`config.mk`:
```
export PLATFORM = ihp-sg13g2
export DESIGN_NAME = hbus_wb_bridge
export DESIGN_NICKNAME = d
export VERILOG_FILES = /design/src/rtl/hbus_pkg.sv /design/src/rtl/hbus_req_seq.sv /design/src/rtl/hbus_wb_bridge.sv
export SDC_FILE = /design/constraint.sdc
export NUM_CORES = 1
export LEC_CHECK = 0
export ABC_AREA = 1
export CAP_MARGIN = 20
export CORE_MARGIN = 20
export CORE_UTILIZATION = 60
export DETAILED_ROUTE_END_ITERATION = 7
export DONT_BUFFER_PORTS = 1
export MAX_ROUTING_LAYER = Metal4
export PLACE_DENSITY = 0.79
export SYNTH_ARGS = -nofsm -noshare
export SYNTH_HDL_FRONTEND = slang
export SYNTH_SLANG_ARGS = --single-unit
```
`constraint.sdc`:
```
create_clock -name clk -period 3.5 [get_ports clk]
set_input_delay 0.35 -clock clk [delete_from_list [all_inputs] [get_ports clk]]
set_output_delay 0.35 -clock clk [all_outputs]
set_load 0.005 [all_outputs]
```
`src/rtl/hbus_pkg.sv`:
```
// Shared types and constants for the Wishbone-to-HyperBus bridge.
package hbus_pkg;

  localparam int unsigned HB_DW = 16;
  localparam int unsigned HB_MW = HB_DW / 8;

  typedef enum logic [2:0] {
    IDLE,
    REQ_LO,
    WAIT_LO,
    REQ_HI,
    WAIT_HI,
    ACK
  } state_e;

endpackage

```
`src/rtl/hbus_req_seq.sv`:
```
// One-half request/wait handshake towards the hyperbus controller.
// The parent FSM says when it is requesting or waiting; this block turns that
// into wrq/rrq pulses, a completion flag and (with HBUS_BRIDGE_TIMEOUT_EN) a
// timeout flag.
module hbus_req_seq
  import hbus_pkg::*;
#(
  parameter int unsigned TIMEOUT_CYCLES = 1024
) (
  input  logic clk,
  input  logic rst,
  input  logic req_en,
  input  logic wait_en,
  input  logic we,
  input  logic ready,
  input  logic valid,
  output logic wrq,
  output logic rrq,
  output logic issued,
  output logic done,
  output logic timeout
);

  // Issue only while the controller is idle; completion is valid while waiting.
  always_comb begin
    issued = req_en & ready;
    wrq    = issued & we;
    rrq    = issued & ~we;
    done   = wait_en & valid;
  end

`ifdef HBUS_BRIDGE_TIMEOUT_EN
  logic [31:0] cnt_q, cnt_d;

  // Counter restarts whenever the parent is not waiting, so it is 0 on WAIT entry.
  always_comb begin
    cnt_d = '0;
    if (wait_en && !valid) begin
      cnt_d = cnt_q + 32'd1;
    end
    timeout = wait_en & ~valid & (cnt_q == 32'(TIMEOUT_CYCLES - 1));
  end

  // Wait-cycle counter register.
  always_ff @(posedge clk or posedge rst) begin
    if (rst) begin
      cnt_q <= '0;
    end else begin
      cnt_q <= cnt_d;
    end
  end
`else
  logic [32:0] unused_seq;

  // Without the timeout feature a wait never expires.
  always_comb begin
    timeout    = 1'b0;
    unused_seq = {clk | rst, 32'(TIMEOUT_CYCLES)};
  end
`endif

endmodule

```
`src/rtl/hbus_wb_bridge.sv`:
```
// Wishbone classic 32-bit slave feeding the hyperbus request port.
// Each access is split into up to two 16-bit controller transactions, low half
// first; halves with no byte selects are skipped.
// Optional feature macro: HBUS_BRIDGE_TIMEOUT_EN (per-transaction timeout, wb_err_o).
module hbus_wb_bridge
  import hbus_pkg::*;
#(
  parameter int unsigned REG_SPACE_BIT  = 31,
  parameter int unsigned TIMEOUT_CYCLES = 1024
) (
  input  logic        clk,
  input  logic        rst,
  input  logic [31:0] wb_adr_i,
  input  logic [31:0] wb_dat_i,
  input  logic [3:0]  wb_sel_i,
  input  logic        wb_we_i,
  input  logic        wb_cyc_i,
  input  logic        wb_stb_i,
  output logic [31:0] wb_dat_o,
  output logic        wb_ack_o,
  output logic        wb_err_o,
  output logic [31:0] hb_adr_o,
  output logic [15:0] hb_dat_o,
  input  logic [15:0] hb_dat_i,
  output logic [1:0]  hb_mask_o,
  output logic        hb_reg_space_o,
  output logic        hb_wrq_o,
  output logic        hb_rrq_o,
  input  logic        hb_ready_i,
  input  logic        hb_valid_i
);

  state_e      state_q, state_d;
  logic [29:0] wadr_q, wadr_d;
  logic [31:0] wdat_q, wdat_d;
  logic [3:0]  sel_q, sel_d;
  logic        we_q, we_d;
  logic        rs_q, rs_d;
  logic [31:0] rdat_q, rdat_d;

  logic [31:0]      a_clr;
  logic [1:0]       unused_adr_lsb;
  logic             busy, hi, req_en, wait_en;
  logic [HB_MW-1:0] half_sel;
  logic             seq_issued, seq_done, seq_timeout;

  hbus_req_seq #(
    .TIMEOUT_CYCLES(TIMEOUT_CYCLES)
  ) u_seq (
    .clk     (clk),
    .rst     (rst),
    .req_en  (req_en),
    .wait_en (wait_en),
    .we      (we_q),
    .ready   (hb_ready_i),
    .valid   (hb_valid_i),
    .wrq     (hb_wrq_o),
    .rrq     (hb_rrq_o),
    .issued  (seq_issued),
    .done    (seq_done),
    .timeout (seq_timeout)
  );

  // Address with the register-space bit cleared; byte offset bits are dropped.
  always_comb begin
    a_clr          = wb_adr_i & ~(32'd1 << REG_SPACE_BIT);
    unused_adr_lsb = a_clr[1:0];
  end

  // Next-state and latch logic for the access sequencer.
  always_comb begin
    state_d = state_q;
    wadr_d  = wadr_q;
    wdat_d  = wdat_q;
    sel_d   = sel_q;
    we_d    = we_q;
    rs_d    = rs_q;
    rdat_d  = rdat_q;
    case (state_q)
      IDLE: begin
        if (wb_cyc_i && wb_stb_i) begin
          wadr_d = a_clr[31:2];
          wdat_d = wb_dat_i;
          sel_d  = wb_sel_i;
          we_d   = wb_we_i;
          rs_d   = wb_adr_i[REG_SPACE_BIT];
          if (!wb_we_i) begin
            rdat_d = '0;
          end
          if (wb_sel_i == 4'b0000) begin
            state_d = ACK;
          end else if (wb_sel_i[1:0] != 2'b00) begin
            state_d = REQ_LO;
          end else begin
            state_d = REQ_HI;
          end
        end
      end
      REQ_LO: begin
        if (seq_issued) begin
          state_d = WAIT_LO;
        end
      end
      WAIT_LO: begin
        if (seq_done) begin
          if (!we_q) begin
            rdat_d[HB_DW-1:0] = hb_dat_i;
          end
          state_d = (sel_q[3:2] != 2'b00) ? REQ_HI : ACK;
        end else if (seq_timeout) begin
          state_d = IDLE;
        end
      end
      REQ_HI: begin
        if (seq_issued) begin
          state_d = WAIT_HI;
        end
      end
      WAIT_HI: begin
        if (seq_done) begin
          if (!we_q) begin
            rdat_d[2*HB_DW-1:HB_DW] = hb_dat_i;
          end
          state_d = ACK;
        end else if (seq_timeout) begin
          state_d = IDLE;
        end
      end
      ACK: begin
        state_d = IDLE;
      end
      default: begin
        state_d = IDLE;
      end
    endcase
  end

  // Sequencer state and latched access registers.
  always_ff @(posedge clk or posedge rst) begin
    if (rst) begin
      state_q <= IDLE;
      wadr_q  <= '0;
      wdat_q  <= '0;
      sel_q   <= '0;
      we_q    <= 1'b0;
      rs_q    <= 1'b0;
      rdat_q  <= '0;
    end else begin
      state_q <= state_d;
      wadr_q  <= wadr_d;
      wdat_q  <= wdat_d;
      sel_q   <= sel_d;
      we_q    <= we_d;
      rs_q    <= rs_d;
      rdat_q  <= rdat_d;
    end
  end

  // Controller-side outputs are driven only while a half is in flight.
  always_comb begin
    req_en   = (state_q == REQ_LO) || (state_q == REQ_HI);
    wait_en  = (state_q == WAIT_LO) || (state_q == WAIT_HI);
    busy     = req_en | wait_en;
    hi       = (state_q == REQ_HI) || (state_q == WAIT_HI);
    half_sel = hi ? sel_q[3:2] : sel_q[1:0];

    hb_adr_o       = busy ? {1'b0, wadr_q, hi} : '0;
    hb_dat_o       = busy ? (hi ? wdat_q[2*HB_DW-1:HB_DW] : wdat_q[HB_DW-1:0]) : '0;
    hb_mask_o      = busy ? ~half_sel : '0;
    hb_reg_space_o = busy & rs_q;

    wb_dat_o = rdat_q;
    wb_ack_o = (state_q == ACK) & wb_cyc_i;
    wb_err_o = seq_timeout & wb_cyc_i;
  end

endmodule

```
`ihp-sg13g2_excerpts/config.mk`:
```
# Some lines of ihp-sg13g2/config.mk
# A value set with ?= is a default, which the design's own settings replace.
export DONT_USE_CELLS += \
sg13g2_lgcp_1 \
sg13g2_sighold \
sg13g2_slgcp_1 \
sg13g2_dfrbp_2
export CORE_MARGIN ?= 17.5
export PLACE_DENSITY ?= 0.65
export MIN_ROUTING_LAYER    ?= Metal2
export MAX_ROUTING_LAYER    ?= Metal5
```
`ihp-sg13g2_excerpts/tech.lef`:
```
# Some lines of ihp-sg13g2/lef/sg13g2_tech.lef
LAYER Metal2
  TYPE ROUTING ;
  DIRECTION VERTICAL ;
  PITCH 0.48 ;
  WIDTH 0.20 ;
END Metal2
LAYER Metal3
  TYPE ROUTING ;
  DIRECTION HORIZONTAL ;
  PITCH 0.42 ;
  WIDTH 0.20 ;
END Metal3
LAYER Metal4
  TYPE ROUTING ;
  DIRECTION VERTICAL ;
  PITCH 0.48 ;
  WIDTH 0.20 ;
END Metal4
LAYER Metal5
  TYPE ROUTING ;
  DIRECTION HORIZONTAL ;
  PITCH 0.42 ;
  WIDTH 0.20 ;
END Metal5
# Some lines of ihp-sg13g2/lef/sg13g2_stdcell.lef
SITE CoreSite
  CLASS CORE ;
  SIZE 0.48 BY 3.78 ;
END CoreSite
```
`ihp-sg13g2_excerpts/setRC.tcl`:
```
# Some lines of ihp-sg13g2/setRC.tcl
# Resistance in kohm and capacitance in pF, per um of wire. Final timing uses extracted values instead.
set_layer_rc -layer Metal2 -resistance 2.53519E-03 -capacitance 1.69121E-04
set_layer_rc -layer Metal3 -resistance 1.54329E-03 -capacitance 1.82832E-04
set_layer_rc -layer Metal4 -resistance 6.31424E-04 -capacitance 1.66454E-04
set_layer_rc -layer Metal5 -resistance 6.84051E-04 -capacitance 8.57431E-05
set_wire_rc -signal -resistance 2.07259E-03 -capacitance 1.73072E-04
set_wire_rc -clock -resistance 2.48603E-03 -capacitance 1.44812E-04
```
`ihp-sg13g2_excerpts/cells.lib`:
```
/* An excerpt, not the whole library; the values are those that the flow read. It holds, for a
   selection of cell families, the type with the most total area after synthesis (run 1). Some cells
   of the worst setup path after layout (run 1) are included. Some of that path's arcs have their
   delay table, with only the index points near the path's slews and loads. The other tables are
   samples, cut to their first index points. Everything else is left out. */
/* ihp-sg13g2/lib/sg13g2_stdcell_typ_1p20V_25C.lib */
library (sg13g2_stdcell_typ_1p20V_25C) {
  delay_model : table_lookup;
  capacitive_load_unit (1,pf);
  leakage_power_unit : "1pW";
  time_unit : "1ns";
  voltage_unit : "1V";
  input_threshold_pct_fall : 50;
  input_threshold_pct_rise : 50;
  nom_temperature : 25;
  nom_voltage : 1.2;
  output_threshold_pct_fall : 50;
  output_threshold_pct_rise : 50;
  slew_lower_threshold_pct_fall : 20;
  slew_lower_threshold_pct_rise : 20;
  slew_upper_threshold_pct_fall : 80;
  slew_upper_threshold_pct_rise : 80;
  operating_conditions (sg13g2_stdcell_typ_1p20V_25C) {
    process : 1;
    temperature : 25;
    voltage : 1.2;
  }
  power_lut_template (POWER_7x7ds1) {
    variable_1 : input_transition_time;
    variable_2 : total_output_net_capacitance;
  }
  lu_table_template (TIMING_DELAY_7x7ds1) {
    variable_1 : input_net_transition;
    variable_2 : total_output_net_capacitance;
  }
  power_lut_template (passive_POWER_7x1ds1) {
    variable_1 : input_transition_time;
  }
  cell (sg13g2_buf_1) {
    area : 7.2576;
    pin (X) {
      direction : "output";
      function : "A";
      timing () {
        related_pin : "A";
        timing_sense : positive_unate;
        timing_type : combinational;
        cell_fall (TIMING_DELAY_7x7ds1) {
          index_1 ("0.0966, 0.174");
          index_2 ("0.0234, 0.039, 0.0648");
          values ( \
            "0.142136, 0.177085, 0.234525", \
            "0.163464, 0.198522, 0.256115" \
          );
        }
      }
    }
    pin (A) {
      direction : "input";
      capacitance : 0.00226339;
      rise_capacitance : 0.00229273;
      fall_capacitance : 0.00223405;
    }
  }
  cell (sg13g2_dfrbpq_1) {
    area : 48.9888;
    cell_leakage_power : 510.516;
    pin (Q) {
      direction : "output";
      function : "IQ";
      timing () {
        related_pin : "CLK";
        timing_sense : non_unate;
        timing_type : rising_edge;
        cell_fall (TIMING_DELAY_7x7ds1) {
          index_1 ("0.0186, 0.0966");
          index_2 ("0.0234, 0.039");
          values ( \
            "0.209118, 0.243731", \
            "0.246853, 0.281603" \
          );
        }
      }
    }
    pin (CLK) {
      direction : "input";
      capacitance : 0.00276968;
      rise_capacitance : 0.00296935;
      fall_capacitance : 0.00253673;
      internal_power () {
        rise_power (passive_POWER_7x1ds1) {
          index_1 ("0.0186, 0.0966");
          values ( \
            "0.0110468, 0.0106605" \
          );
        }
      }
    }
    pin (D) {
      direction : "input";
      capacitance : 0.00141962;
      rise_capacitance : 0.00140953;
      fall_capacitance : 0.00142972;
    }
    pin (RESET_B) {
      direction : "input";
      capacitance : 0.00508666;
      rise_capacitance : 0.00509659;
      fall_capacitance : 0.00507838;
    }
    ff (IQ,IQN) {
      clear : "RESET_B'";
      clocked_on : "CLK";
      next_state : "D";
    }
  }
  cell (sg13g2_inv_1) {
    area : 5.4432;
    cell_leakage_power : 63.0032;
    pin (Y) {
      direction : "output";
      function : "!(A)";
      timing () {
        related_pin : "A";
        timing_sense : negative_unate;
        timing_type : combinational;
        cell_fall (TIMING_DELAY_7x7ds1) {
          index_1 ("0.3294, 0.6408, 1.263");
          index_2 ("0.0234, 0.039");
          values ( \
            "0.20284, 0.259958", \
            "0.278092, 0.355484", \
            "0.382434, 0.493138" \
          );
        }
      }
    }
    pin (A) {
      direction : "input";
      capacitance : 0.00286745;
      rise_capacitance : 0.0029192;
      fall_capacitance : 0.00281571;
    }
  }
  cell (sg13g2_nand2_1) {
    area : 7.2576;
    cell_leakage_power : 81.2456;
    pin (Y) {
      direction : "output";
      function : "!(A*B)";
      internal_power () {
        related_pin : "B";
        rise_power (POWER_7x7ds1) {
          index_1 ("0.0186, 0.0966, 0.174");
          index_2 ("0.001, 0.0234");
          values ( \
            "0.00191815, 0.00206323", \
            "0.00176814, 0.00192937", \
            "0.00188254, 0.00186873" \
          );
        }
      }
    }
    pin (A) {
      direction : "input";
      capacitance : 0.00288593;
      rise_capacitance : 0.00292764;
      fall_capacitance : 0.00284422;
    }
    pin (B) {
      direction : "input";
      capacitance : 0.00297812;
      rise_capacitance : 0.00309603;
      fall_capacitance : 0.0028602;
    }
  }
  cell (sg13g2_nor2_1) {
    area : 7.2576;
    cell_leakage_power : 82.9235;
    pin (Y) {
      direction : "output";
      function : "!(A+B)";
    }
    pin (A) {
      direction : "input";
      capacitance : 0.00304068;
      rise_capacitance : 0.00301218;
      fall_capacitance : 0.00306918;
    }
    pin (B) {
      direction : "input";
      capacitance : 0.00291906;
      rise_capacitance : 0.00299277;
      fall_capacitance : 0.00284534;
    }
  }
  cell (sg13g2_nor2_2) {
    area : 10.8864;
    pin (Y) {
      direction : "output";
      function : "!(A+B)";
      timing () {
        related_pin : "B";
        timing_sense : negative_unate;
        timing_type : combinational;
        cell_rise (TIMING_DELAY_7x7ds1) {
          index_1 ("0.0186, 0.0966");
          index_2 ("0.001, 0.0234");
          values ( \
            "0.0310609, 0.0993172", \
            "0.0515849, 0.133242" \
          );
        }
      }
    }
    pin (A) {
      direction : "input";
      capacitance : 0.00580332;
      rise_capacitance : 0.0057576;
      fall_capacitance : 0.00584904;
    }
    pin (B) {
      direction : "input";
      capacitance : 0.00560432;
      rise_capacitance : 0.00575112;
      fall_capacitance : 0.00545751;
    }
  }
  cell (sg13g2_o21ai_1) {
    area : 9.072;
    cell_leakage_power : 126.64;
    pin (Y) {
      direction : "output";
      function : "!((A1+A2)*B1)";
    }
    pin (A1) {
      direction : "input";
      capacitance : 0.00337155;
      rise_capacitance : 0.00346418;
      fall_capacitance : 0.00327892;
    }
    pin (A2) {
      direction : "input";
      capacitance : 0.0033406;
      rise_capacitance : 0.00352754;
      fall_capacitance : 0.00315366;
    }
    pin (B1) {
      direction : "input";
      capacitance : 0.00320963;
      rise_capacitance : 0.00329962;
      fall_capacitance : 0.00311964;
    }
  }
  cell (sg13g2_xnor2_1) {
    area : 14.5152;
    pin (Y) {
      direction : "output";
      function : "!(A^B)";
      timing () {
        related_pin : "B";
        timing_sense : non_unate;
        timing_type : combinational;
        cell_rise (TIMING_DELAY_7x7ds1) {
          index_1 ("0.0966, 0.174");
          index_2 ("0.039, 0.0648");
          values ( \
            "0.306536, 0.455278", \
            "0.341779, 0.490536" \
          );
        }
      }
    }
    pin (A) {
      direction : "input";
      capacitance : 0.00562179;
      rise_capacitance : 0.00565498;
      fall_capacitance : 0.0055886;
    }
    pin (B) {
      direction : "input";
      capacitance : 0.00508831;
      rise_capacitance : 0.00510961;
      fall_capacitance : 0.00506701;
    }
  }
}
```
=== Use of the excerpt's cells after synthesis (run 1) ===
{| class="wikitable"
|+ Instances and area
! cell type !! number !! area (um2)
|-
| dfrbpq_1 || 102 || 4996.9
|-
| nand2_1 || 112 || 812.9
|-
| o21ai_1 || 63 || 571.5
|-
| nor2_1 || 70 || 508.0
|-
| inv_1 || 71 || 386.5
|-
| buf_1 || 9 || 65.3
|-
| nor2_2 || 2 || 21.8
|-
| xnor2_1 || 1 || 14.5
|-
| types not in the excerpt (13) || 147 || 1681.9
|-
| total || 577 || 9059.3
|}

=== Cell delays on the worst setup path of the routed design (run 1) ===
Extracted parasitics: loads include the wires, and delays are computed at the effective capacitance, not at the whole load.

* Path kind: reg2out
* Clock arrival at the launching flip-flop: 0.3356 ns

{| class="wikitable"
|+ Arcs
! cell type !! arc !! edge in and out !! input wire delay (ns) !! input transition (ns) !! load (pF) !! cell delay (ns)
|-
| dfrbpq_1 || CLK to Q || rise to fall || 0.0000 || 0.0356 || 0.0277 || 0.2267
|-
| nor2_2 || B to Y || fall to rise || 0.0003 || 0.0906 || 0.0225 || 0.1271
|-
| xnor2_1 || B to Y || rise to rise || 0.0004 || 0.1156 || 0.0416 || 0.3295
|-
| inv_1 || A to Y || rise to fall || 0.0008 || 0.3621 || 0.0253 || 0.2179
|-
| buf_1 || A to X || fall to fall || 0.0001 || 0.1535 || 0.0416 || 0.1979
|-
| buf_1 || A to X || fall to fall || 0.0011 || 0.1342 || 0.0387 || 0.1865
|-
| nor2b_1 || A to Y || fall to rise || 0.0006 || 0.1255 || 0.0096 || 0.1219
|}

* Arrival: 1.7463 ns
* Required time: 3.1500 ns
* Setup slack: 1.4037 ns

==> run_summary.xml, run 1 <==
<?xml version="1.0" encoding="UTF-8"?>
<metrics>
  <group name="timing">
    <metric name="worst-slew-pin-transition" unit="ps">375.2</metric>
    <metric name="fin_hold_ws" unit="ps">106.9</metric>
    <metric name="rsz0062_at_grt" unit="">no</metric>
    <metric name="max-slew-margin-rel" unit="">0.8503</metric>
    <metric name="timing.fmax" unit="GHz">0.4770</metric>
    <metric name="fin_crit_sh" unit="">0.5989</metric>
    <metric name="final_max_slew_viol_count" unit="">0</metric>
    <metric name="drv_fanout" unit="">1</metric>
    <metric name="finClkSkew" unit="ps">3.744</metric>
    <metric name="post-route-min-period" unit="ps">2096</metric>
    <metric name="final.setup.tns" unit="ps">0</metric>
    <metric name="setup_viol" unit="">0</metric>
    <metric name="finalHoldViolCount" unit="">0</metric>
  </group>
  <group name="final_layout">
    <metric name="drive_above_1_share" unit="">0.06847</metric>
    <metric name="multi_input_area" unit="sq um">3190</metric>
    <metric name="register_area" unit="sq um">4997</metric>
    <metric name="area_growth" unit="%">4.927</metric>
    <metric name="finalNetCount" unit="">711</metric>
    <metric name="nFillCells" unit="">687</metric>
    <metric name="antenna_cells" unit="">0</metric>
  </group>
  <group name="logic_synthesis">
    <metric name="synth_seq_area_share" unit="">0.5516</metric>
    <metric name="synth_top_area_share" unit="">0.5516</metric>
    <metric name="synth_area_leader_cell" unit="">dfrbpq_1</metric>
    <metric name="synth_most_common_cell" unit="">nand2_1</metric>
    <metric name="netlist_area" unit="sq um">9059</metric>
    <metric name="ys_top_cells_by_area" unit="">dfrbpq_1, nand2_1, o21ai_1</metric>
    <metric name="yosysUniqueCellTypes" unit="">21</metric>
    <metric name="syn_area_per_cell" unit="sq um">15.70</metric>
    <metric name="netlist_top_cells_count" unit="">nand2_1, dfrbpq_1, inv_1</metric>
    <metric name="ys_dominant_reg_cell" unit="">dfrbpq_1</metric>
    <metric name="ys_ff_latch" unit="">102</metric>
    <metric name="post_synth_inst_count" unit="">577</metric>
    <metric name="ys_warn_count" unit="">1</metric>
  </group>
  <group name="global_routing">
    <metric name="grt_pass1_wl" unit="mm">26.86</metric>
    <metric name="groute.usage.overall" unit="">0.1270</metric>
    <metric name="grt_remaining_overflow" unit="">0</metric>
    <metric name="grt_antenna_before_repair" unit="">0</metric>
    <metric name="grt_pass1_vias" unit="">3941</metric>
    <metric name="grt_start_max_net_pins" unit="">17</metric>
  </group>
  <group name="drt">
    <metric name="firstDrtPassIters" unit="">4</metric>
    <metric name="detail-route-antenna-nets" unit="">0</metric>
    <metric name="wl_per_cell" unit="um">28.27</metric>
    <metric name="drt-total-wl" unit="mm">17.76</metric>
    <metric name="avgViaCountPerCell" unit="">6.107</metric>
    <metric name="route.vias.total" unit="">3835</metric>
    <metric name="drc" unit="">0</metric>
    <metric name="drtIter0Drc" unit="">212</metric>
  </group>
  <group name="floorplan">
    <metric name="fp.dieH" unit="um">162.9</metric>
    <metric name="design.die.area" unit="sq um">26530</metric>
    <metric name="num_io_pins" unit="">178</metric>
    <metric name="design.core.area" unit="sq um">14340</metric>
    <metric name="floorplan.initialDensity" unit="">0.6316</metric>
    <metric name="tapcell.inserted" unit="">0</metric>
    <metric name="floorplan.die.width" unit="um">162.9</metric>
    <metric name="num_rows" unit="">31</metric>
  </group>
  <group name="clocking">
    <metric name="clkSinkCount" unit="">102</metric>
    <metric name="clkSlewWorstSetupHoldPaths" unit="ps">40</metric>
    <metric name="tritoncts" unit="">done</metric>
    <metric name="cts_resized" unit="">0</metric>
    <metric name="clockBufferDepth" unit="">2</metric>
    <metric name="cts_root_buf" unit="">buf_4</metric>
    <metric name="cts_inserted_buffers" unit="">17</metric>
    <metric name="h_tree_depth" unit="">4</metric>
    <metric name="worst_skew_pair_later_pin_latency" unit="ps">340</metric>
    <metric name="cts_hold_buffers" unit="">0</metric>
    <metric name="postCtsSetupRepairBufs" unit="">0</metric>
  </group>
  <group name="critical_path">
    <metric name="ff2ff_setup_slack" unit="ps">1840</metric>
    <metric name="cp.arrival" unit="ps">1750</metric>
    <metric name="path_class" unit="">flop to primary output</metric>
    <metric name="timing.critical_path.fanout_max" unit="">8</metric>
    <metric name="critPathCaptureType" unit="">primary output</metric>
    <metric name="worst_r2r_path_depth" unit="">10</metric>
    <metric name="critical_path_required" unit="ps">3150</metric>
    <metric name="critPathLaunchType" unit="">flop</metric>
  </group>
  <group name="hold_path">
    <metric name="timing.hold.worst_path_depth" unit="">2</metric>
    <metric name="min-delay-path-class" unit="">primary input to flop</metric>
  </group>
  <group name="placed_design">
    <metric name="placed_wire_length_estimate_after_detailed_placement" unit="mm">14.56</metric>
    <metric name="gp_congestion" unit="">0.7310</metric>
    <metric name="port-buffer-count" unit="">0</metric>
  </group>
  <group name="power">
    <metric name="power_per_cell_area" unit="nW/um^2">439.4</metric>
    <metric name="p_leak" unit="nW">356.2</metric>
    <metric name="peakVddDrop" unit="uV">10140</metric>
    <metric name="p_total" unit="mW">4.176</metric>
  </group>
  <group name="status">
    <metric name="run_status" unit="">finished with violations</metric>
    <metric name="failing_checks" unit="">max-fanout violations</metric>
  </group>
  <group name="run">
    <metric name="maxCapViolCount" unit="">0</metric>
  </group>
</metrics>
## stage by stage
step | util | cells | setup WS (ps) | cell area (sq um)
floorplan | - | 579 | 1187 | 9074
global placement | 0.6316 | 601 | 1772 | 9059
detailed placement | 0.6316 | 601 | 1742 | 9059
CTS | 0.6627 | 628 | 1369 | 9506
global route | 0.6627 | 628 | 1205 | 9506
finish | 0.6627 | 628 | 1404 | 9506
## layer usage
metal / vias up / wire length, um / track usage
Metal3: 82 / 8149 / 0.1445
Metal5: - / 0 / -
Metal4: 0 / 519 / 0
Metal1: 1976 / - / -
Metal2: 1777 / 9085 / 0.2310
## flip-flops by register name (all words and copies together) (netlist names)
name      flops
rs_q          1
sel_q         4
state_q       3
wadr_q       29
wb_dat_o     32
wdat_q       32
we_q          1
## cell usage in the layout, fill, tap and decap left out, types with 16 or more instances in the layout
| cell | count |
|---|---|
| nand2_2 | 23 |
| a21oi_1 | 19 |
| nand2_1 | 112 |
| inv_1 | 81 |
| o21ai_1 | 63 |
| buf_8 | 16 |
| buf_1 | 64 |
| mux2_1 | 20 |
| nand3_1 | 34 |
| nor2_1 | 70 |
| dfrbpq_1 | 102 |
## final cells by class
type,instances,area share
Sequential cell,102,0.5257
Multi-Input combinational cell,361,0.3356
Timing Repair Buffer,64,0.04886
Clock buffer,17,0.04123
Inverter,71,0.04066
Clock inverter,10,0.005726
Tie cell,3,0.002291
## critical path, stage by stage, from the launching register on
cell and delay (ps):
dfrbpq_1 230, nor2_2 130, xnor2_1 330, inv_1 220
buf_1 200, buf_1 190, nor2b_1 120
## cell families after synthesis
family	after synthesis	synth area share
AO/OA/AOI/OAI	82	0.08211
flip-flops	102	0.5516
AND/OR/NAND/NOR	258	0.2283
other	1	0.0008011
multiplexers	20	0.04006
XOR/XNOR	1	0.001602
buffers and inverters	113	0.09553
## worst paths after layout
check / start / endpoint
hold / removal: wb_adr_i[6] / wadr_q[4]$_DFFE_PP0P_
max in group asynchronous: rst / wadr_q[11]$_DFFE_PP0P_
hold reg to reg: wdat_q[29]$_DFFE_PP0P_ / wdat_q[29]$_DFFE_PP0P_
setup / recovery: state_q[0]$_DFFE_PP0P_ / hb_adr_o[29]
min in group asynchronous: rst / wb_dat_o[20]$_DFFE_PP0P_
setup reg to reg: state_q[0]$_DFFE_PP0P_ / wadr_q[6]$_DFFE_PP0P_
## report_power, final
| part | internal, mW | total (mW) | switching [mW] |
|---|---|---|---|
| registers | 2.31 | 2.47 | 0.165 |
| logic | 0.382 | 1.06 | 0.682 |
| clock network | 0.354 | 0.638 | 0.284 |
| total | 3.04 | 4.18 | 1.13 |
Power figures use the tool's default switching activity.
==> run 2, diff against run 1 <==
--- a/config.mk
+++ b/config.mk
@@ -5,14 +5,14 @@
 export SDC_FILE = /design/constraint.sdc
 export NUM_CORES = 1
 export LEC_CHECK = 0
-export ABC_AREA = 1
+export ABC_AREA = 0
 export CAP_MARGIN = 20
 export CORE_MARGIN = 20
 export CORE_UTILIZATION = 60
 export DETAILED_ROUTE_END_ITERATION = 7
 export DONT_BUFFER_PORTS = 1
 export MAX_ROUTING_LAYER = Metal4
-export PLACE_DENSITY = 0.79
+export PLACE_DENSITY = 0.8
 export SYNTH_ARGS = -nofsm -noshare
 export SYNTH_HDL_FRONTEND = slang
 export SYNTH_SLANG_ARGS = --single-unit
==> constraint.sdc (replaced) <==
create_clock -name clk -period 2.1 [get_ports clk]
set_input_delay 0.21 -clock clk [delete_from_list [all_inputs] [get_ports clk]]
set_output_delay 0.21 -clock clk [all_outputs]
set_load 0.005 [all_outputs]
==> run 2 against run 1 <==
Against the previous run:
- the run still ends with max-fanout violations unresolved
- clock skew down 0.81 ps
- utilization is 11 points higher
- cell count down 11%
- via count fell by 6.7%
- total power increased by 75%
- non-clock buffer count rose by 73
- largest power group unchanged
- routed wire length grew 7.7%
- worst hold slack got worse by 93 ps
- clock-buffer cell count unchanged
- critical path depth is 2 higher
- clock power grew 65%
- critical endpoint is now hb_dat_o[4]
==> run_summary.xml, run 2 <==
<?xml version="1.0" encoding="UTF-8"?>
<metrics>
  <group name="hold_path">
    <metric name="min-delay-path-class" unit="">primary input to flop</metric>
    <metric name="timing.hold.worst_path_depth" unit="">1</metric>
    <metric name="hold_path.startpoint" unit="">wb_adr_i[21]</metric>
    <metric name="whs_endpoint" unit="">wadr_q[19]$_DFFE_PP0P_</metric>
  </group>
  <group name="critical_path">
    <metric name="path_depth" unit="">8</metric>
    <metric name="critical_path.reg2reg.startpoint" unit="">state_q[2]$_DFFE_PP0P_</metric>
    <metric name="path_class" unit="">flop to primary output</metric>
    <metric name="critPathCaptureType" unit="">primary output</metric>
    <metric name="slowest_stage" unit="">nor2b_1</metric>
    <metric name="worstPathCellList" unit="">buf_1 &gt; nor2b_1 &gt; a22oi_1 &gt; inv_2 &gt; buf_4 &gt; buf_1 &gt; nand2_1 &gt; a21oi_1</metric>
    <metric name="cp.arrival" unit="ps">1750</metric>
    <metric name="critical_path_required" unit="ps">1890</metric>
    <metric name="timing.critical_path.fanout_max" unit="">8</metric>
    <metric name="most_prevalent_standard_cell_on_the_critical_path" unit="">buf_1</metric>
    <metric name="critical_path.reg2reg.endpoint" unit="">wadr_q[3]$_DFFE_PP0P_</metric>
    <metric name="ff2ff_setup_slack" unit="ps">430</metric>
    <metric name="critPathTopFamily" unit="">buffers and inverters</metric>
    <metric name="worst_r2r_path_depth" unit="">7</metric>
    <metric name="max_stage_delay" unit="ps">210</metric>
    <metric name="timing.critical_path.buf_inv" unit="">4</metric>
    <metric name="critPathLaunchType" unit="">flop</metric>
  </group>
  <group name="timing">
    <metric name="setup_viol" unit="">0</metric>
    <metric name="worst-slew-pin-transition" unit="ps">420.5</metric>
    <metric name="finalHoldViolCount" unit="">0</metric>
    <metric name="finClkSkew" unit="ps">2.934</metric>
    <metric name="final.setup.tns" unit="ps">0</metric>
    <metric name="max-slew-margin-rel" unit="">0.8323</metric>
    <metric name="fin_hold_ws" unit="ps">13.50</metric>
    <metric name="drv_fanout" unit="">1</metric>
    <metric name="post-route-min-period" unit="ps">1956</metric>
    <metric name="timing.fmax" unit="GHz">0.5113</metric>
    <metric name="final_max_slew_viol_count" unit="">0</metric>
    <metric name="fin_crit_sh" unit="">0.9314</metric>
    <metric name="final_critical_path_setup_slack" unit="ps">144.1</metric>
  </group>
  <group name="drt">
    <metric name="wire_length_on_metal2" unit="mm">10.70</metric>
    <metric name="avgViaCountPerCell" unit="">6.368</metric>
    <metric name="wl_per_cell" unit="um">34.02</metric>
    <metric name="route.vias.total" unit="">3579</metric>
    <metric name="drc" unit="">0</metric>
    <metric name="sum_of_metal3_wire_segment_lengths_after_detailed_routing" unit="mm">7.814</metric>
    <metric name="drt-total-wl" unit="mm">19.12</metric>
    <metric name="detailroute.wirelength.metal4" unit="um">606</metric>
    <metric name="detail-route-antenna-nets" unit="">0</metric>
    <metric name="firstDrtPassIters" unit="">4</metric>
    <metric name="drtIter0Drc" unit="">249</metric>
  </group>
  <group name="clocking">
    <metric name="clockBufferDepth" unit="">2</metric>
    <metric name="tritoncts" unit="">done</metric>
    <metric name="cts_root_buf" unit="">buf_4</metric>
    <metric name="clkSinkCount" unit="">102</metric>
    <metric name="h_tree_depth" unit="">4</metric>
    <metric name="clkSlewWorstSetupHoldPaths" unit="ps">40</metric>
    <metric name="worst_skew_pair_later_pin_latency" unit="ps">330</metric>
    <metric name="cts_inserted_buffers" unit="">17</metric>
  </group>
  <group name="placed_design">
    <metric name="preCtsSetupSlack" unit="ps">424.3</metric>
    <metric name="placed_wire_length_estimate_after_detailed_placement" unit="mm">13.46</metric>
    <metric name="placed_cell_area" unit="sq um">8546</metric>
    <metric name="port-buffer-count" unit="">0</metric>
    <metric name="placed_cells_incl_taps" unit="">452</metric>
    <metric name="gp_congestion" unit="">0.7325</metric>
  </group>
  <group name="logic_synthesis">
    <metric name="syn_area_per_cell" unit="sq um">19.88</metric>
    <metric name="ys_ff_latch" unit="">102</metric>
    <metric name="synth_area_leader_cell" unit="">dfrbpq_1</metric>
    <metric name="post_synth_inst_count" unit="">425</metric>
    <metric name="ys_top_cells_by_area" unit="">dfrbpq_1, mux2_1, nand2_1</metric>
    <metric name="synth_top_area_share" unit="">0.5914</metric>
    <metric name="synth_most_common_cell" unit="">dfrbpq_1</metric>
    <metric name="netlist_area" unit="sq um">8450</metric>
    <metric name="yosysUniqueCellTypes" unit="">27</metric>
    <metric name="netlist_top_cells_count" unit="">dfrbpq_1, nand2_1, mux2_1</metric>
    <metric name="ys_dominant_reg_cell" unit="">dfrbpq_1</metric>
    <metric name="ys_warn_count" unit="">1</metric>
    <metric name="synth_seq_area_share" unit="">0.5914</metric>
  </group>
  <group name="floorplan">
    <metric name="floorplan.die.width" unit="um">158.7</metric>
    <metric name="tapcell.inserted" unit="">0</metric>
    <metric name="num_io_pins" unit="">178</metric>
    <metric name="num_rows" unit="">30</metric>
    <metric name="design.core.area" unit="sq um">13390</metric>
    <metric name="fp.dieH" unit="um">158.7</metric>
    <metric name="floorplan.initialDensity" unit="">0.6310</metric>
    <metric name="design.die.area" unit="sq um">25180</metric>
  </group>
  <group name="global_routing">
    <metric name="grt_antenna_before_repair" unit="">0</metric>
    <metric name="grt_start_max_net_pins" unit="">17</metric>
    <metric name="grt_remaining_overflow" unit="">0</metric>
    <metric name="grt_pass1_wl" unit="mm">27.86</metric>
    <metric name="groute.usage.overall" unit="">0.1391</metric>
    <metric name="grt_pass1_vias" unit="">3473</metric>
  </group>
  <group name="power">
    <metric name="power_per_cell_area" unit="nW/um^2">707.2</metric>
    <metric name="power_report.internal_total" unit="mW">5.432</metric>
    <metric name="p_leak" unit="nW">287.9</metric>
    <metric name="peakVddDrop" unit="uV">9481</metric>
    <metric name="switching_power" unit="mW">1.866</metric>
    <metric name="seq_power_share" unit="">0.585</metric>
    <metric name="power_frac_comb" unit="">0.270</metric>
    <metric name="power.share.clock" unit="">0.144</metric>
    <metric name="switching_share" unit="">0.2557</metric>
  </group>
  <group name="run">
    <metric name="maxCapViolCount" unit="">0</metric>
  </group>
  <group name="final_layout">
    <metric name="drive_above_1_share" unit="">0.04270</metric>
    <metric name="area_growth" unit="%">22.14</metric>
    <metric name="finalNetCount" unit="">645</metric>
    <metric name="layout.cells.most_common" unit="">dfrbpq_1</metric>
    <metric name="nFillCells" unit="">477</metric>
    <metric name="antenna_cells" unit="">0</metric>
    <metric name="layout.cells.most_common_list" unit="">dfrbpq_1, nand2_1, dlygate4sd3_1, mux2_1, buf_1</metric>
    <metric name="finish.instance_area" unit="sq um">10320</metric>
    <metric name="layoutNonFillerInstCount" unit="">562</metric>
  </group>
  <group name="status">
    <metric name="failing_checks" unit="">max-fanout violations</metric>
    <metric name="run_status" unit="">finished with violations</metric>
  </group>
</metrics>
==> run 2: cell count changes after synthesis, moves of 24 or more <==
cell	change
o21ai_1	-24
mux2_1	+51
inv_1	-52
nand3_1	-32
nand2_1	-29
and2_1	+30
nor2_1	-64
==> run 2: cells by family (layout without fill, tap and decap cells) <==
group                  count (synthesis)  count (layout)  synth area share
AND/OR/NAND/NOR                      142             142            0.1376
multiplexers                          71              71            0.1525
flip-flops                           102             102            0.5914
buffers and inverters                 49             184           0.05154
other                                  1               3         0.0008589
AO/OA/AOI/OAI                         58              58           0.06269
XOR/XNOR                               2               2          0.003436
==> run 2: repair_timing <==
item | CTS | global route
hold endpoints to repair | 79 | 17
setup buffers | 0 | 3
gates resized for setup | 0 | 0
hold buffers | 63 | 17
endpoints found under the setup margin | 0 | 7
==> run 2: layout make-up <==
class                   count  area [sq um]  area share
repair buffers            137          1733      0.1679
clock inverters            10         54.43    0.005274
flip-flops and latches    102          4997      0.4842
tie cells                   3         21.77    0.002110
inverters                  20         112.5     0.01090
clock buffers              17         391.9     0.03797
multi-input cells         273          3010      0.2917
==> run 2: worst max-delay path by stage <==
stage | start | to
floorplan | rst | rs_q$_DFFE_PP0P_
global placement | state_q[2]$_DFFE_PP0P_ | hb_dat_o[12]
detailed placement | state_q[2]$_DFFE_PP0P_ | hb_dat_o[4]
CTS | state_q[2]$_DFFE_PP0P_ | hb_dat_o[4]
global route | state_q[2]$_DFFE_PP0P_ | hb_dat_o[4]
finish | state_q[2]$_DFFE_PP0P_ | hb_dat_o[4]
==> run 2: metal layers <==
metal	GRT usage	part of all wire
Metal2	0.2687	0.56
Metal3	0.1463	0.41
Metal4	0	0.032
Metal5	-	0
==> run 2: power groups by stage <==
stage	Sequential [mW]	Combinational, mW	Clock [mW]
floorplan	4.13	1.45	0
global placement	4.26	1.76	0
detailed placement	4.28	1.81	0
CTS	4.26	1.90	1.06
global route	4.34	2.19	1.14
finish	4.27	1.97	1.05
==> run 2: stage by stage <==
stage                 util  power [mW]
floorplan                -       5.581
global placement    0.6382       6.018
detailed placement  0.6382       6.091
CTS                 0.7484       7.218
global route        0.7707       7.674
finish              0.7707       7.299
==> run 2: worst reg2reg max path, stage by stage, from the launching register on <==
cell	delay (ps)
dfrbpq_1	190
buf_1	150
buf_1	180
or3_1	160
or2_1	210
buf_2	200
buf_1	240
mux2_1	210
==> run 3, diff against run 2 <==
--- a/config.mk
+++ b/config.mk
@@ -12,7 +12,8 @@
 export DETAILED_ROUTE_END_ITERATION = 7
 export DONT_BUFFER_PORTS = 1
 export MAX_ROUTING_LAYER = Metal4
-export PLACE_DENSITY = 0.8
+export PLACE_DENSITY = 0.76
+export RECOVER_POWER = 50
 export SYNTH_ARGS = -nofsm -noshare
 export SYNTH_HDL_FRONTEND = slang
 export SYNTH_SLANG_ARGS = --single-unit
==> run 3 against run 2 <==
Against the previous run:
- the run still ends with max-fanout violations unresolved
- register-to-register slack worse by 20 ps
- sequential cell count unchanged
- cell count rose by 0.36%
- setup slack better by 51 ps
- non-clock buffer count grew 2
- cell area increased by 0.56%
- maximum frequency is 2.7% higher
- critical path type unchanged
- highest routed layer unchanged
==> run_summary.xml, run 3 (same netlist as run 2, synthesis figures left out) <==
<?xml version="1.0" encoding="UTF-8"?>
<metrics>
  <group name="power">
    <metric name="seq_power_share" unit="">0.579</metric>
    <metric name="power_report.internal_total" unit="mW">5.498</metric>
    <metric name="peakVddDrop" unit="uV">7857</metric>
    <metric name="p_leak" unit="nW">285.8</metric>
    <metric name="power_per_cell_area" unit="nW/um^2">711.7</metric>
    <metric name="p_total" unit="mW">7.386</metric>
    <metric name="switching_share" unit="">0.2556</metric>
    <metric name="switching_power" unit="mW">1.888</metric>
    <metric name="power_frac_comb" unit="">0.277</metric>
    <metric name="power.share.clock" unit="">0.144</metric>
  </group>
  <group name="floorplan">
    <metric name="design.die.area" unit="sq um">25180</metric>
    <metric name="num_rows" unit="">30</metric>
    <metric name="floorplan.die.width" unit="um">158.7</metric>
    <metric name="design.core.area" unit="sq um">13390</metric>
    <metric name="floorplan.initialDensity" unit="">0.6310</metric>
    <metric name="tapcell.inserted" unit="">0</metric>
    <metric name="fp.dieH" unit="um">158.7</metric>
    <metric name="num_io_pins" unit="">178</metric>
  </group>
  <group name="final_layout">
    <metric name="area_growth" unit="%">22.83</metric>
    <metric name="antenna_cells" unit="">0</metric>
    <metric name="drive_above_1_share" unit="">0.04078</metric>
    <metric name="finalNetCount" unit="">647</metric>
    <metric name="layout.cells.most_common_list" unit="">dfrbpq_1, nand2_1, dlygate4sd3_1, mux2_1, buf_1</metric>
    <metric name="layout.cells.most_common" unit="">dfrbpq_1</metric>
  </group>
  <group name="global_routing">
    <metric name="grt_start_max_net_pins" unit="">17</metric>
    <metric name="grt_pass1_wl" unit="mm">28.72</metric>
    <metric name="groute.usage.overall" unit="">0.1423</metric>
    <metric name="grt_pass1_vias" unit="">3712</metric>
    <metric name="grt_antenna_before_repair" unit="">0</metric>
    <metric name="grt_remaining_overflow" unit="">0</metric>
  </group>
  <group name="timing">
    <metric name="rsz0062_at_grt" unit="">no</metric>
    <metric name="worst-slew-pin-transition" unit="ps">357.2</metric>
    <metric name="drv_fanout" unit="">1</metric>
    <metric name="fin_crit_sh" unit="">0.9071</metric>
    <metric name="final_max_slew_viol_count" unit="">0</metric>
    <metric name="final.setup.tns" unit="ps">0</metric>
    <metric name="max-slew-margin-rel" unit="">0.8575</metric>
    <metric name="finalHoldViolCount" unit="">0</metric>
    <metric name="fin_hold_ws" unit="ps">36.62</metric>
    <metric name="finClkSkew" unit="ps">5.283</metric>
    <metric name="timing.fmax" unit="GHz">0.5250</metric>
    <metric name="setup_viol" unit="">0</metric>
    <metric name="post-route-min-period" unit="ps">1905</metric>
  </group>
  <group name="clocking">
    <metric name="cts_root_buf" unit="">buf_4</metric>
    <metric name="worst_skew_pair_later_pin_latency" unit="ps">330</metric>
    <metric name="h_tree_depth" unit="">4</metric>
    <metric name="clkSlewWorstSetupHoldPaths" unit="ps">40</metric>
    <metric name="clockBufferDepth" unit="">2</metric>
    <metric name="clkSinkCount" unit="">102</metric>
    <metric name="tritoncts" unit="">done</metric>
    <metric name="cts_inserted_buffers" unit="">17</metric>
  </group>
  <group name="critical_path">
    <metric name="critical_path.reg2reg.startpoint" unit="">state_q[2]$_DFFE_PP0P_</metric>
    <metric name="setup.worst_path.start" unit="">state_q[0]$_DFFE_PP0P_</metric>
    <metric name="critical_path.reg2reg.endpoint" unit="">wadr_q[10]$_DFFE_PP0P_</metric>
    <metric name="worstPathCellList" unit="">buf_1 &gt; inv_1 &gt; a22oi_1 &gt; buf_2 &gt; buf_1 &gt; buf_1 &gt; nand2_1 &gt; a21oi_1</metric>
    <metric name="path_class" unit="">flop to primary output</metric>
    <metric name="timing.critical_path.to" unit="">hb_dat_o[7]</metric>
    <metric name="timing.critical_path.buf_inv" unit="">5</metric>
    <metric name="ff2ff_setup_slack" unit="ps">410</metric>
    <metric name="most_prevalent_standard_cell_on_the_critical_path" unit="">buf_1</metric>
    <metric name="max_stage_delay" unit="ps">210</metric>
    <metric name="timing.critical_path.fanout_max" unit="">8</metric>
    <metric name="worst_r2r_path_depth" unit="">6</metric>
    <metric name="critPathTopFamily" unit="">buffers and inverters</metric>
    <metric name="critPathLaunchType" unit="">flop</metric>
    <metric name="critPathCaptureType" unit="">primary output</metric>
    <metric name="slowest_stage" unit="">dfrbpq_1</metric>
    <metric name="cp.arrival" unit="ps">1690</metric>
    <metric name="path_depth" unit="">8</metric>
    <metric name="critical_path_required" unit="ps">1890</metric>
  </group>
  <group name="status">
    <metric name="failing_checks" unit="">max-fanout violations</metric>
    <metric name="run_status" unit="">finished with violations</metric>
  </group>
  <group name="hold_path">
    <metric name="min-delay-path-class" unit="">primary input to flop</metric>
  </group>
  <group name="drt">
    <metric name="wl_per_cell" unit="um">34.37</metric>
    <metric name="firstDrtPassIters" unit="">4</metric>
    <metric name="drtIter0Drc" unit="">198</metric>
    <metric name="avgViaCountPerCell" unit="">6.388</metric>
    <metric name="drt-total-wl" unit="mm">19.39</metric>
    <metric name="route.vias.total" unit="">3603</metric>
    <metric name="detail-route-antenna-nets" unit="">0</metric>
    <metric name="drc" unit="">0</metric>
  </group>
  <group name="run">
    <metric name="maxCapViolCount" unit="">0</metric>
  </group>
  <group name="placed_design">
    <metric name="gp_congestion" unit="">0.7392</metric>
    <metric name="placed_wire_length_estimate_after_detailed_placement" unit="mm">13.35</metric>
    <metric name="port-buffer-count" unit="">0</metric>
  </group>
</metrics>
[run 3: power groups by stage]
stage | clock network [mW] | registers, mW | logic, mW
2_1_floorplan | 0 | 4.13 | 1.45
4_1_cts | 1.07 | 4.27 | 1.95
5_1_grt | 1.14 | 4.34 | 2.25
6_report | 1.06 | 4.27 | 2.05
3_3_place_gp | 0 | 4.26 | 1.79
3_5_place_dp | 0 | 4.29 | 1.84
[run 3: stage by stage]
stage	cell area, sq um	setup WS (ps)	util	cells
floorplan	8466	790.0	-	427
global placement	8531	509.1	0.6371	449
detailed placement	8531	461.0	0.6371	449
CTS	10280	97.06	0.7680	556
global route	10380	42.59	0.7751	564
finish	10380	195.1	0.7751	564
[run 3: area by class of cell]
class / count / area (sq um)
multi-input cells: 273 / 3003
clock inverters: 10 / 54.43
fillers: 471 / 3012
tie cells: 3 / 21.77
inverters: 20 / 110.7
clock buffers: 17 / 391.9
flip-flops and latches: 102 / 4997
repair buffers: 139 / 1800
[run 3: layer usage]
metal   track usage  vias to the layer above  wire length (um)
Metal5            -                        -                 0
Metal2       0.2735                     1765             10710
Metal3       0.1489                       83              8116
Metal4     0.002501                        0               562
Metal1            -                     1755                 -
[run 3: tightest hold or removal path, cell delays in order]
cell and delay [ps]:
inv_1 40, nand2_1 40, o21ai_1 50
[run 3: worst min path at each step]
| stage | to | from | cells past startpoint |
|---|---|---|---|
| 2_1_floorplan | wb_dat_o[16]$_DFFE_PP0P_ | wb_dat_o[16]$_DFFE_PP0P_ | 2 |
| 3_3_place_gp | wb_dat_o[29]$_DFFE_PP0P_ | wb_dat_o[29]$_DFFE_PP0P_ | 2 |
| 3_5_place_dp | wb_dat_o[24]$_DFFE_PP0P_ | wb_dat_o[24]$_DFFE_PP0P_ | 2 |
| 4_1_cts | wdat_q[24]$_DFFE_PP0P_ | wb_dat_i[24] | 1 |
| 5_1_grt | state_q[0]$_DFFE_PP0P_ | hb_ready_i | 3 |
| 6_report | state_q[0]$_DFFE_PP0P_ | hb_ready_i | 3 |
[run 3: repair_timing]
item,in CTS,in global routing
setup buffers,0,5
hold buffers,80,3
gates resized for setup,0,0
hold endpoints to repair,96,3
endpoints found under the setup margin,0,16
